### config.mk
export PLATFORM = ihp-sg13g2
export DESIGN_NAME = vga_sync_gen
export DESIGN_NICKNAME = d
export VERILOG_FILES = /design/src/rtl/vga_sync_gen.sv
export SDC_FILE = /design/constraint.sdc
export NUM_CORES = 1
export LEC_CHECK = 0
export BUFFER_PORTS_ARGS = -buffer_cell sg13g2_buf_2
export CAP_MARGIN = 30
export CORE_UTILIZATION = 50
export DETAILED_ROUTE_END_ITERATION = 7
export PLACE_DENSITY = 0.77
export SYNTH_ARGS = -nofsm -noshare
export SYNTH_HDL_FRONTEND = slang
export SYNTH_SLANG_ARGS = --single-unit
### constraint.sdc
create_clock -name clk_fpga -period 1 [get_ports clk_fpga]
set_clock_uncertainty 0.05 [all_clocks]
set_input_delay 0.2 -clock clk_fpga [delete_from_list [all_inputs] [get_ports clk_fpga]]
set_output_delay 0.2 -clock clk_fpga [all_outputs]
set_load 0.01 [all_outputs]
### src/rtl/vga_sync_gen.sv
// VGA raster timing: pixel-enable divider, h/v counters, sync/blank decode and a pixel-tick delay line.
// Optional VGA_SYNC_FRAME_CNT_EN adds a 16-bit frame counter output (frame_cnt).
module vga_sync_gen #(
    parameter int CLK_DIV    = 4,
    parameter int H_ACTIVE   = 640,
    parameter int H_FP       = 16,
    parameter int H_SYNC     = 96,
    parameter int H_BP       = 48,
    parameter int V_ACTIVE   = 480,
    parameter int V_FP       = 10,
    parameter int V_SYNC     = 2,
    parameter int V_BP       = 33,
    parameter int SYNC_POL   = 0,
    parameter int PIPE_DELAY = 2
) (
    input  logic        clk_fpga,
    input  logic        reset,
    output logic        pix_en,
    output logic [10:0] hcount,
    output logic [10:0] vcount,
    output logic        line_start,
    output logic        frame_start,
    output logic        blank,
    output logic        HS,
`ifdef VGA_SYNC_FRAME_CNT_EN
    output logic        VS,
    output logic [15:0] frame_cnt
`else
    output logic        VS
`endif
);

    localparam int H_TOTAL = H_ACTIVE + H_FP + H_SYNC + H_BP;
    localparam int V_TOTAL = V_ACTIVE + V_FP + V_SYNC + V_BP;
    localparam int DIV_W   = (CLK_DIV > 2) ? $clog2(CLK_DIV) : 1;
    localparam logic POL   = (SYNC_POL != 0);
    localparam logic [2:0] PIPE_RST = {1'b1, ~POL, ~POL};

    logic [DIV_W-1:0] div_q, div_d;
    logic [10:0]      hcount_q, hcount_d;
    logic [10:0]      vcount_q, vcount_d;
    logic             h_last, v_last;
    logic             hs_act, vs_act;
    logic [2:0]       raw;

    assign pix_en = (div_q == DIV_W'(CLK_DIV - 1));
    assign h_last = (hcount_q == 11'(H_TOTAL - 1));
    assign v_last = (vcount_q == 11'(V_TOTAL - 1));

    always_comb begin
        div_d    = pix_en ? '0 : div_q + DIV_W'(1);
        hcount_d = hcount_q;
        vcount_d = vcount_q;
        if (pix_en) begin
            hcount_d = h_last ? 11'd0 : hcount_q + 11'd1;
            if (h_last) begin
                vcount_d = v_last ? 11'd0 : vcount_q + 11'd1;
            end
        end
    end

    always_ff @(posedge clk_fpga or posedge reset) begin
        if (reset) begin
            div_q    <= '0;
            hcount_q <= '0;
            vcount_q <= '0;
        end else begin
            div_q    <= div_d;
            hcount_q <= hcount_d;
            vcount_q <= vcount_d;
        end
    end

    assign hcount      = hcount_q;
    assign vcount      = vcount_q;
    assign line_start  = pix_en && (hcount_q == 11'd0);
    assign frame_start = pix_en && (hcount_q == 11'd0) && (vcount_q == 11'd0);

    assign hs_act = (hcount_q >= 11'(H_ACTIVE + H_FP)) && (hcount_q < 11'(H_ACTIVE + H_FP + H_SYNC));
    assign vs_act = (vcount_q >= 11'(V_ACTIVE + V_FP)) && (vcount_q < 11'(V_ACTIVE + V_FP + V_SYNC));

    // raw = {blank, HS, VS} at sync output levels
    always_comb begin
        raw[2] = (hcount_q >= 11'(H_ACTIVE)) || (vcount_q >= 11'(V_ACTIVE));
        raw[1] = hs_act ? POL : ~POL;
        raw[0] = vs_act ? POL : ~POL;
    end

    generate
        if (PIPE_DELAY == 0) begin : g_nodelay
            assign {blank, HS, VS} = raw;
        end else begin : g_delay
            logic [2:0] pipe_q [PIPE_DELAY];
            logic [2:0] pipe_d [PIPE_DELAY];

            always_comb begin
                for (int i = 0; i < PIPE_DELAY; i++) begin
                    pipe_d[i] = pipe_q[i];
                end
                if (pix_en) begin
                    pipe_d[0] = raw;
                    for (int i = 1; i < PIPE_DELAY; i++) begin
                        pipe_d[i] = pipe_q[i-1];
                    end
                end
            end

            always_ff @(posedge clk_fpga or posedge reset) begin
                if (reset) begin
                    for (int i = 0; i < PIPE_DELAY; i++) begin
                        pipe_q[i] <= PIPE_RST;
                    end
                end else begin
                    for (int i = 0; i < PIPE_DELAY; i++) begin
                        pipe_q[i] <= pipe_d[i];
                    end
                end
            end

            assign {blank, HS, VS} = pipe_q[PIPE_DELAY-1];
        end
    endgenerate

`ifdef VGA_SYNC_FRAME_CNT_EN
    logic [15:0] frame_cnt_q, frame_cnt_d;

    assign frame_cnt_d = frame_start ? frame_cnt_q + 16'd1 : frame_cnt_q;

    always_ff @(posedge clk_fpga or posedge reset) begin
        if (reset) begin
            frame_cnt_q <= '0;
        end else begin
            frame_cnt_q <= frame_cnt_d;
        end
    end

    assign frame_cnt = frame_cnt_q;
`endif

endmodule

---- Word-level counts from Yosys, hierarchy flattened ----
Index checks and enable logic that the tools add are counted.
storage, ports and cells
  flip-flop bits (word level) ............. 30
  input bits .............................. 2
  output and inout port bits .............. 28
  word-level logic and storage cells ...... 30
cells by class
  add/subtract/negate cells ............... 3
  $lt $le $gt $ge ......................... 6
  equal/unequal tests ..................... 3
  muxes and demuxes ....................... 5
  reduce and logical (&&, ||, !) cells .... 8
operator list
  operator                 count
  $add A11 B1 Y11 const B  2
  $eq A11 B10 Y1 const B   2
  $ge A11 B10 Y1 const B   2
  $ge A11 B9 Y1 const B    2
  $logic_not A11 Y1        2
  $mux W11                 2
  $lt A11 B10 Y1 const B   1
  $lt A11 B9 Y1 const B    1
  $logic_and A1 B1 Y1      4
  $add A2 B1 Y2 const B    1
  $eq A2 B2 Y1 const B     1
  $mux W1                  2
  $mux W2                  1
  $reduce_and A2 Y1        1
  $logic_or A1 B1 Y1       1

---- Longest topological paths before layout ----
Gate-level depths: netlist (run 1).
  word-level depth ........................ 3
  mapped depth ............................ 6
  depth with buffers taken out ............ 4

---- Worst setup path after synthesis (run 1) ----
No wires, ideal clock.
  path kind ............................... register -> output
  start ................................... reg hcount_q[0], in the netlist hcount[0]
  end ..................................... out frame_start
  arrival time ............................ 827 ps
  required time ........................... 750 ps
  setup slack ............................. -77 ps
  stages on the path, launching flop included .. 5
  path buffers ............................ 0
  cell sequence ........................... dfrbpq_1 -> nor4_1 -> nand2_1 -> nor4_2 -> and4_1
on the way
  word-level cells in the longest chain between the ends .. 3
RTL lines
  element                 line  RTL
  start, declared         40    logic [10:0] hcount_q, hcount_d;
  start signal, assigned  69    hcount_q <= hcount_d;
  $logic_not A11 Y1       -
  $logic_and A1 B1 Y1     -
  named net line_start    21    output logic line_start,
  $logic_and A1 B1 Y1     77    assign frame_start = pix_en && (hcount_q == 11'd0) && (vcount_q == 11'd0);
  end, declared           22    output logic frame_start,
The timed path passes the listed nets, and every way through them passes these cells.

---- Final worst setup path (run 1) ----
  start ................................... reg hcount_q[1], in the netlist hcount[1]
  end ..................................... out frame_start
on the way
  word-level cells in the longest chain between the ends .. 3
RTL lines
  element                            line
  $logic_not A11 Y1                  77
  $logic_and A1 B1 Y1 (2 in series)  77
Every way passes these cells.

==> results.cfg, run 1 <==
[global_routing]
grt_pass1_vias = 1404
track_usage = 0.0675
grt_overflow = 0
antenna_found_initial = 0
grt_max_degree = 9
grt_pass1_wl_mm = 8.91

[timing]
timing_worst_slew_pin_value_ns = 0.198
grt_setup_unrepaired = yes
hold_viol = 0
fin_tns_setup_ns = -2.16
fin_crit_ns = 1.32
setup_viol = 19
clock.fmax_ghz = 0.756
finalCritPeriodShare = 1.32
drv_slew = 0
slew_headroom = 0.921
final.setup.worst_slack_ns = -0.322
drv_fanout = 0

[status]
status = finished, violations left
violations = negative setup slack

[clock_tree]
cts_root_buf = buf_4
clk_pin_slew_ns = 0.03
cts_tree = built
cts.sinks = 30
cts_hold_buffers = 0
cts_buffer_depth = 2
h-tree-depth = 3
clock_latency_ns = 0.22
cts_inserted_buffers = 9

[yosys]
syn-num-nets = 153
synth_top_area_frac = 0.524
yosys_warnings = 1
yosysMostFrequentCell = dfrbpq_1
syn_inst = 151
avgSynthCellArea_um2 = 18.6
synth_flop_cell = dfrbpq_1
ys_types = 29
synth_common_cells = dfrbpq_1 (30), xnor2_1 (14), nand2_1 (11)
synth_seq_cells = 30
synth_top_area_cell = dfrbpq_1
netlist_area_mm2 = 0.00280
synth_area_leaders = dfrbpq_1 (52%), xnor2_1 (7.2%), nand4_1 (3.9%)
ys_seq_area_frac = 0.524

[power_and_ir_drop]
p_leak_nw = 127
ir_drop_mv = 5.24
power_mw = 2.32
p_per_area_mw_per_mm2 = 606

[drt]
dr.first_iter.drc_count = 90
drc = 0
detail-route-antenna-nets = 0
drt-pass1-iter-count = 4
routedWlPerCell_um = 24.2
vias = 1449
drt-total-wl_mm = 5.99
vias_per_cell = 5.84

[worst_setup_path]
crit_fanout = 2
crit_end = frame_start
startpoint = hcount[1]
r2r_slack_ns = -0.15
reg2reg_to = hcount[8]
required_ns = 0.75
critPathLaunchType = register
criticalPathCategory = reg -> out
worst_ep_arrival_time_ns = 1.07
slowest_delay_ns = 0.22
rr_worst_depth = 7
endpoint_kind = primary output
cp_cell_sequence = or4_1 -> nor4_2 -> and4_1 -> buf_2
rr_startpoint = hcount[1]
crit_slowest_cell = or4_1

[finish]
utilization = 0.717
area_growth_pct = 36.6
drive_above_1_share = 0.347
fin_nets = 245
nFillCells = 228
antenna_cells = 0

[place]
numPortBuffers = 29
place_ws_ns = -0.0995
hpwl_mm = 4.33
place.gp.congestion = 0.474

[floorplan]
core_area_mm2 = 0.00534
die_y_um = 110
die_area_mm2 = 0.0121
initial_core_util = 0.525
pin_count = 30
die_x_um = 110
num_tap_cells = 0
row_count = 19

[worst_hold_path]
min-delay-start = blank
hold_class = reg -> reg
min_path_cells = 2

[job]
cap_violations = 0
-- how the worst min path moves through the flow --
stage and endpoint:
3_3_place_gp blank, 6_report blank, 3_5_place_dp blank, 4_1_cts blank
2_1_floorplan blank, 5_1_grt hcount[2]
-- cell usage in the layout (no fill, tap or decap), drive strengths merged, types with 4 or more instances in the layout --
cell,count
buf,99
dfrbpq,30
xnor2,14
inv,13
nand2,13
nand3,10
nand4,10
o21ai,9
and2,7
nor3,7
nor4,6
nor2,5
and4,4
-- layer usage --
metal / routed length (µm) / up-vias / GRT usage
Metal1: - / 750 / -
Metal2: 3250 / 655 / 0.177
Metal3: 2470 / 44 / 0.103
Metal4: 269 / 0 / 0
Metal5: 0 / - / 0
-- worst max-delay path: cells and delay by family, from the launching register on --
family                 cells  cell delay (ns)
buffers and inverters      1             0.09
AND/OR/NAND/NOR            3             0.58
flip-flops                 1             0.19
-- final cells by class --
cell class / count / area (µm²) / area share
flip-flops and latches: 30 / 1490 / 0.388
inverters: 11 / 72.6 / 0.0189
clock buffers: 14 / 167 / 0.0436
repair buffers: 85 / 864 / 0.225
clock inverters: 2 / 10.9 / 0.00284
multi-input cells: 106 / 1230 / 0.321
-- timing repair --
action | in CTS | in global routing
pin swaps | 7 | 17
setup endpoints to repair | 20 | 22
gates resized for setup | 10 | 25
setup buffers | 4 | 8
-- cell families (layout without fill, tap and decap cells) --
logic type | Yosys count | after routing | share of synthesized area
flip-flops | 30 | 30 | 0.524
XOR/XNOR | 16 | 16 | 0.0829
AND/OR/NAND/NOR | 71 | 71 | 0.265
multiplexers | 3 | 3 | 0.0194
buffers and inverters | 15 | 112 | 0.0524
AO/OA/AOI/OAI | 16 | 16 | 0.0563
-- flip-flops by register name (all words and copies together) (netlist names) --
register	count
blank	1
HS	1
div_q	2
VS	1
g_delay.pipe_q	3
hcount	11
vcount	11
-- power breakdown --
part	switching, mW	internal (mW)
Sequential	0	1.60
Combinational	0.0161	0.00489
Clock	0.311	0.391
Total	0.327	1.99
-- through the flow --
stage,cells,hold slack (ns),cell area (µm²)
after CTS,241,0.243,3600
final,248,0.238,3830
after floorplan,151,0.213,2850
after detailed placement,222,0.233,3360
after global routing,248,0.256,3830
after global placement,222,0.224,3360
Note: power is estimated with default switching activity, not from simulation.
==> run 2: changes to the inputs <==
--- a/config.mk
+++ b/config.mk
@@ -9,7 +9,7 @@
 export CAP_MARGIN = 30
 export CORE_UTILIZATION = 50
 export DETAILED_ROUTE_END_ITERATION = 7
-export PLACE_DENSITY = 0.77
+export PLACE_DENSITY = 0.76
 export SYNTH_ARGS = -nofsm -noshare
 export SYNTH_HDL_FRONTEND = slang
 export SYNTH_SLANG_ARGS = --single-unit
==> results.cfg, run 2 (same netlist as run 1, synthesis figures left out) <==
[status]
status = finished, violations left
violations = negative setup slack

[timing]
slew_headroom = 0.916
drv_fanout = 0
setup_viol = 20
clock.fmax_ghz = 0.760
fin_crit_ns = 1.32
timing_worst_slew_pin_value_ns = 0.210
drv_slew = 0
grt_setup_unrepaired = yes
finalCritPeriodShare = 1.32
final.setup.worst_slack_ns = -0.316
hold_viol = 0

[power_and_ir_drop]
ir_drop_mv = 7.81
power.internal_mw = 2.00
switching_share = 0.139
clockPowerShare = 0.300
power.combinational.fraction = 0.011
p_sw_mw = 0.323
power_frac_seq = 0.689
p_per_area_mw_per_mm2 = 582
p_leak_nw = 119

[floorplan]
initial_core_util = 0.525
die_x_um = 110
core_area_mm2 = 0.00534
row_count = 19
die_area_mm2 = 0.0121
die_y_um = 110
pin_count = 30
num_tap_cells = 0

[finish]
nFillCells = 223
final_cell_mix = buf_1 (49), buf_2 (46), dfrbpq_1 (21), xnor2_1 (14), inv_1 (12)
finalInstanceArea_mm2 = 0.00398
layout_commonest_cell = buf_1
antenna_cells = 0
drive_above_1_share = 0.356
seqCellArea_mm2 = 0.00149
utilization = 0.746
fin_nets = 261
multi_input_comb_area_mm2 = 0.00125
area_growth_pct = 42.1

[place]
place_area_mm2 = 0.00345
hpwl_mm = 4.46
place.gp.congestion = 0.479
numPortBuffers = 29

[clock_tree]
cts_buffer_depth = 2
cts_root_buf = buf_4
cts.sinks = 30
cts_hold_buffers = 0
cts_tree = built
clk_pin_slew_ns = 0.04
clock_latency_ns = 0.22
h-tree-depth = 3
cts_inserted_buffers = 9

[drt]
dr.first_iter.drc_count = 134
drt-pass1-iter-count = 4
metal2Wirelength_mm = 3.57
vias = 1529
routedWlPerCell_um = 24.0
drt-total-wl_mm = 6.32
vias_per_cell = 5.79
metal3_length_mm = 2.49
dr_wl_metal4_um = 258
detail-route-antenna-nets = 0
drc = 0

[global_routing]
grt_pass1_vias = 1504
grt_max_degree = 9
grt_pass1_wl_mm = 9.60
grt_overflow = 0
track_usage = 0.0743
antenna_found_initial = 0

[worst_setup_path]
rr_startpoint = hcount[0]
endpoint_kind = primary output
criticalPathCategory = reg -> out
worst_ep_arrival_time_ns = 1.07
critPathLaunchType = register
startpoint = hcount[9]
crit_fanout = 2
rr_worst_depth = 7
required_ns = 0.75

[worst_hold_path]
hold_class = in -> async

[job]
cap_violations = 0
## run 2: changes by cell type in the layout (fill, tap and decap cells not counted), sizes merged
| cell | delta |
|---|---|
| buf | +16 |
## run 2: layout make-up
class                   count  share of cell area
flip-flops and latches     30               0.373
multi-input cells         106               0.314
repair buffers            101               0.250
clock buffers              14              0.0419
inverters                  11              0.0182
clock inverters             2             0.00273
## run 2: final timing paths
check,end,slack (ns)
max,frame_start,-0.32
min,vcount[9],0.23
max reg2reg,hcount[10],-0.18
min reg2reg,blank,0.25
max in group asynchronous,hcount[8],0.47
min in group clk_fpga,blank,0.25
## run 2: what timing repair did
item                                    in CTS  in global routing
pin swaps                                   12                  8
cloned                                       0                  0
setup buffers                               14                  6
hold endpoints to repair                     0                  0
endpoints found under the setup margin      19                 26
gates resized for setup                     29                  9
## run 2: worst max-delay path: stages, from the launching register on
cell	delay [ns]
dfrbpq_2	0.19
or4_1	0.21
nor4_2	0.16
and4_1	0.19
buf_2	0.09
## run 2: metal layers
metal   GRT usage  share of wire
Metal5          0              0
Metal4          0          0.041
Metal3     0.0985           0.39
Metal2      0.215           0.56
## run 2: per-stage QoR
| step | TNS [ns] | instances | hold slack, ns | total power, mW | setup WS [ns] |
|---|---|---|---|---|---|
| finish | -2.66 | 264 | 0.228 | 2.32 | -0.316 |
| global route | -3.67 | 264 | 0.213 | 2.39 | -0.378 |
| floorplan | -0.168 | 151 | 0.213 | 1.62 | -0.0521 |
| detailed placement | -0.861 | 230 | 0.245 | 1.64 | -0.127 |
| global placement | -0.461 | 230 | 0.222 | 1.64 | -0.105 |
| CTS | -1.89 | 259 | 0.221 | 2.33 | -0.324 |
## run 2: power groups by stage
stage | combinational, mW | sequential [mW] | clock [mW]
after global placement | 0.0249 | 1.61 | 0
after global routing | 0.0276 | 1.59 | 0.763
after detailed placement | 0.0255 | 1.61 | 0
after CTS | 0.0256 | 1.60 | 0.710
after floorplan | 0.0112 | 1.61 | 0
final | 0.0250 | 1.60 | 0.696
==> run 3: changes to the inputs <==
--- a/config.mk
+++ b/config.mk
@@ -5,7 +5,7 @@
 export SDC_FILE = /design/constraint.sdc
 export NUM_CORES = 1
 export LEC_CHECK = 0
-export BUFFER_PORTS_ARGS = -buffer_cell sg13g2_buf_2
+export BUFFER_PORTS_ARGS = -buffer_cell sg13g2_buf_4
 export CAP_MARGIN = 30
 export CORE_UTILIZATION = 50
 export DETAILED_ROUTE_END_ITERATION = 7
==> results.cfg, run 3 (same netlist as run 1, synthesis figures left out) <==
[clock_tree]
h-tree-depth = 3
cts_hold_buffers = 0
cts_inserted_buffers = 9
clock_latency_ns = 0.22
cts.sinks = 30
clk_pin_slew_ns = 0.04
cts_tree = built
cts_root_buf = buf_4
cts_buffer_depth = 2

[drt]
dr.first_iter.drc_count = 86
drc = 0
detail-route-antenna-nets = 0
routedWlPerCell_um = 25.6
drt-pass1-iter-count = 4
vias_per_cell = 6.10
drt-total-wl_mm = 6.67
vias = 1593

[finish]
area_growth_pct = 48.2
antenna_cells = 0
finalInstanceArea_mm2 = 0.00415
drive_above_1_share = 0.379
seqCellArea_mm2 = 0.00149
multi_input_comb_area_mm2 = 0.00123
final_cell_mix = buf_1 (38), buf_4 (37), buf_2 (23), dfrbpq_1 (21)
layout_commonest_cell = buf_1
utilization = 0.777
nFillCells = 209
fin_nets = 259

[floorplan]
core_area_mm2 = 0.00534
die_area_mm2 = 0.0121
die_x_um = 110
num_tap_cells = 0
pin_count = 30
row_count = 19
die_y_um = 110
initial_core_util = 0.525

[worst_setup_path]
cpMostUsedCell = nor4_2
crit_family = simple AND/OR/NAND/NOR gates
endpoint_kind = primary output
cp_cell_sequence = nor4_2 -> nand2_1 -> nor4_2 -> and4_1 -> buf_4
slowest_delay_ns = 0.20
crit_fanout = 3
worst_ep_arrival_time_ns = 1.11
critPathLaunchType = register
path_buf_inv = 1
crit_slowest_cell = dfrbpq_2
required_ns = 0.75
criticalPathCategory = reg -> out

[timing]
drv_fanout = 0
drv_slew = 0
hold_viol = 0
timing_worst_slew_pin_value_ns = 0.180
slew_headroom = 0.928
final.setup.worst_slack_ns = -0.356
fin_tns_setup_ns = -2.97
grt_setup_unrepaired = yes
fin_crit_ns = 1.36
setup_viol = 20
finalCritPeriodShare = 1.36
clock.fmax_ghz = 0.737

[power_and_ir_drop]
power.internal_mw = 1.99
switching_share = 0.144
power_mw = 2.32
p_leak_nw = 115
p_per_area_mw_per_mm2 = 559
ir_drop_mv = 3.90
power.combinational.fraction = 0.011
p_sw_mw = 0.335
power_frac_seq = 0.688
clockPowerShare = 0.301

[global_routing]
grt_overflow = 0
grt_pass1_vias = 1522
antenna_found_initial = 0
track_usage = 0.0772
grt_max_degree = 9
grt_pass1_wl_mm = 10.1

[worst_hold_path]
hold_class = reg -> reg

[status]
status = finished, violations left
violations = negative setup slack

[place]
place.gp.congestion = 0.479
numPortBuffers = 29
hpwl_mm = 4.67
place_area_mm2 = 0.00362

[job]
cap_violations = 0
## run 3: cell types whose count changed in the layout (fill, tap and decap cells not counted)
cell,change
a21oi_1,+1
a21oi_2,-1
buf_1,-11
buf_2,-23
buf_4,+28
buf_8,+3
nor3_1,+2
nor3_2,-2
## run 3: area by class of cell
type / count / area share
clock buffer: 13 / 0.0384
clock inverter: 2 / 0.00262
inverter: 11 / 0.0175
multi-input combinational: 106 / 0.297
sequential: 30 / 0.358
timing repair buffer: 99 / 0.287
## run 3: worst min-delay path, cell delays in order (launching register included)
cell and delay (ns):
dfrbpq_1 0.18, nand2_1 0.04, o21ai_1 0.04
## run 3: per-stage QoR
step / setup slack, ns / instances / hold WS (ns)
5_1_grt: -0.426 / 261 / 0.246
3_3_place_gp: -0.0976 / 232 / 0.221
2_1_floorplan: -0.0521 / 151 / 0.213
6_report: -0.356 / 261 / 0.241
3_5_place_dp: -0.134 / 232 / 0.231
4_1_cts: -0.308 / 252 / 0.239
## run 3: power by group through the flow
stage	clock (mW)	sequential [mW]	combinational, mW
6_report	0.697	1.60	0.0264
5_1_grt	0.766	1.59	0.0289
4_1_cts	0.699	1.59	0.0270
3_5_place_dp	0	1.61	0.0268
3_3_place_gp	0	1.61	0.0253
2_1_floorplan	0	1.61	0.0112
## run 3: final timing paths
| path | startpoint | end | slack (ns) | cells after the start |
|---|---|---|---|---|
| max | hcount[0] | frame_start | -0.36 | 5 |
| min | blank | blank | 0.24 | 2 |
| max reg2reg | hcount[0] | vcount[7] | -0.19 | 6 |
| min reg2reg | blank | blank | 0.24 | 2 |
| max in group asynchronous | reset | vcount[9] | 0.45 | 4 |
| min in group asynchronous | reset | vcount[3] | 0.25 | 3 |
## run 3: per-layer routing
metal	track usage	wire length (µm)
Metal5	0	0
Metal4	0	375
Metal3	0.111	2650
Metal2	0.211	3650
## run 3: repair_timing
action / 4_1_cts / 5_1_grt
setup buffers: 6 / 11
setup endpoints to repair: 23 / 33
pin swaps: 8 / 14
resized for setup: 19 / 35
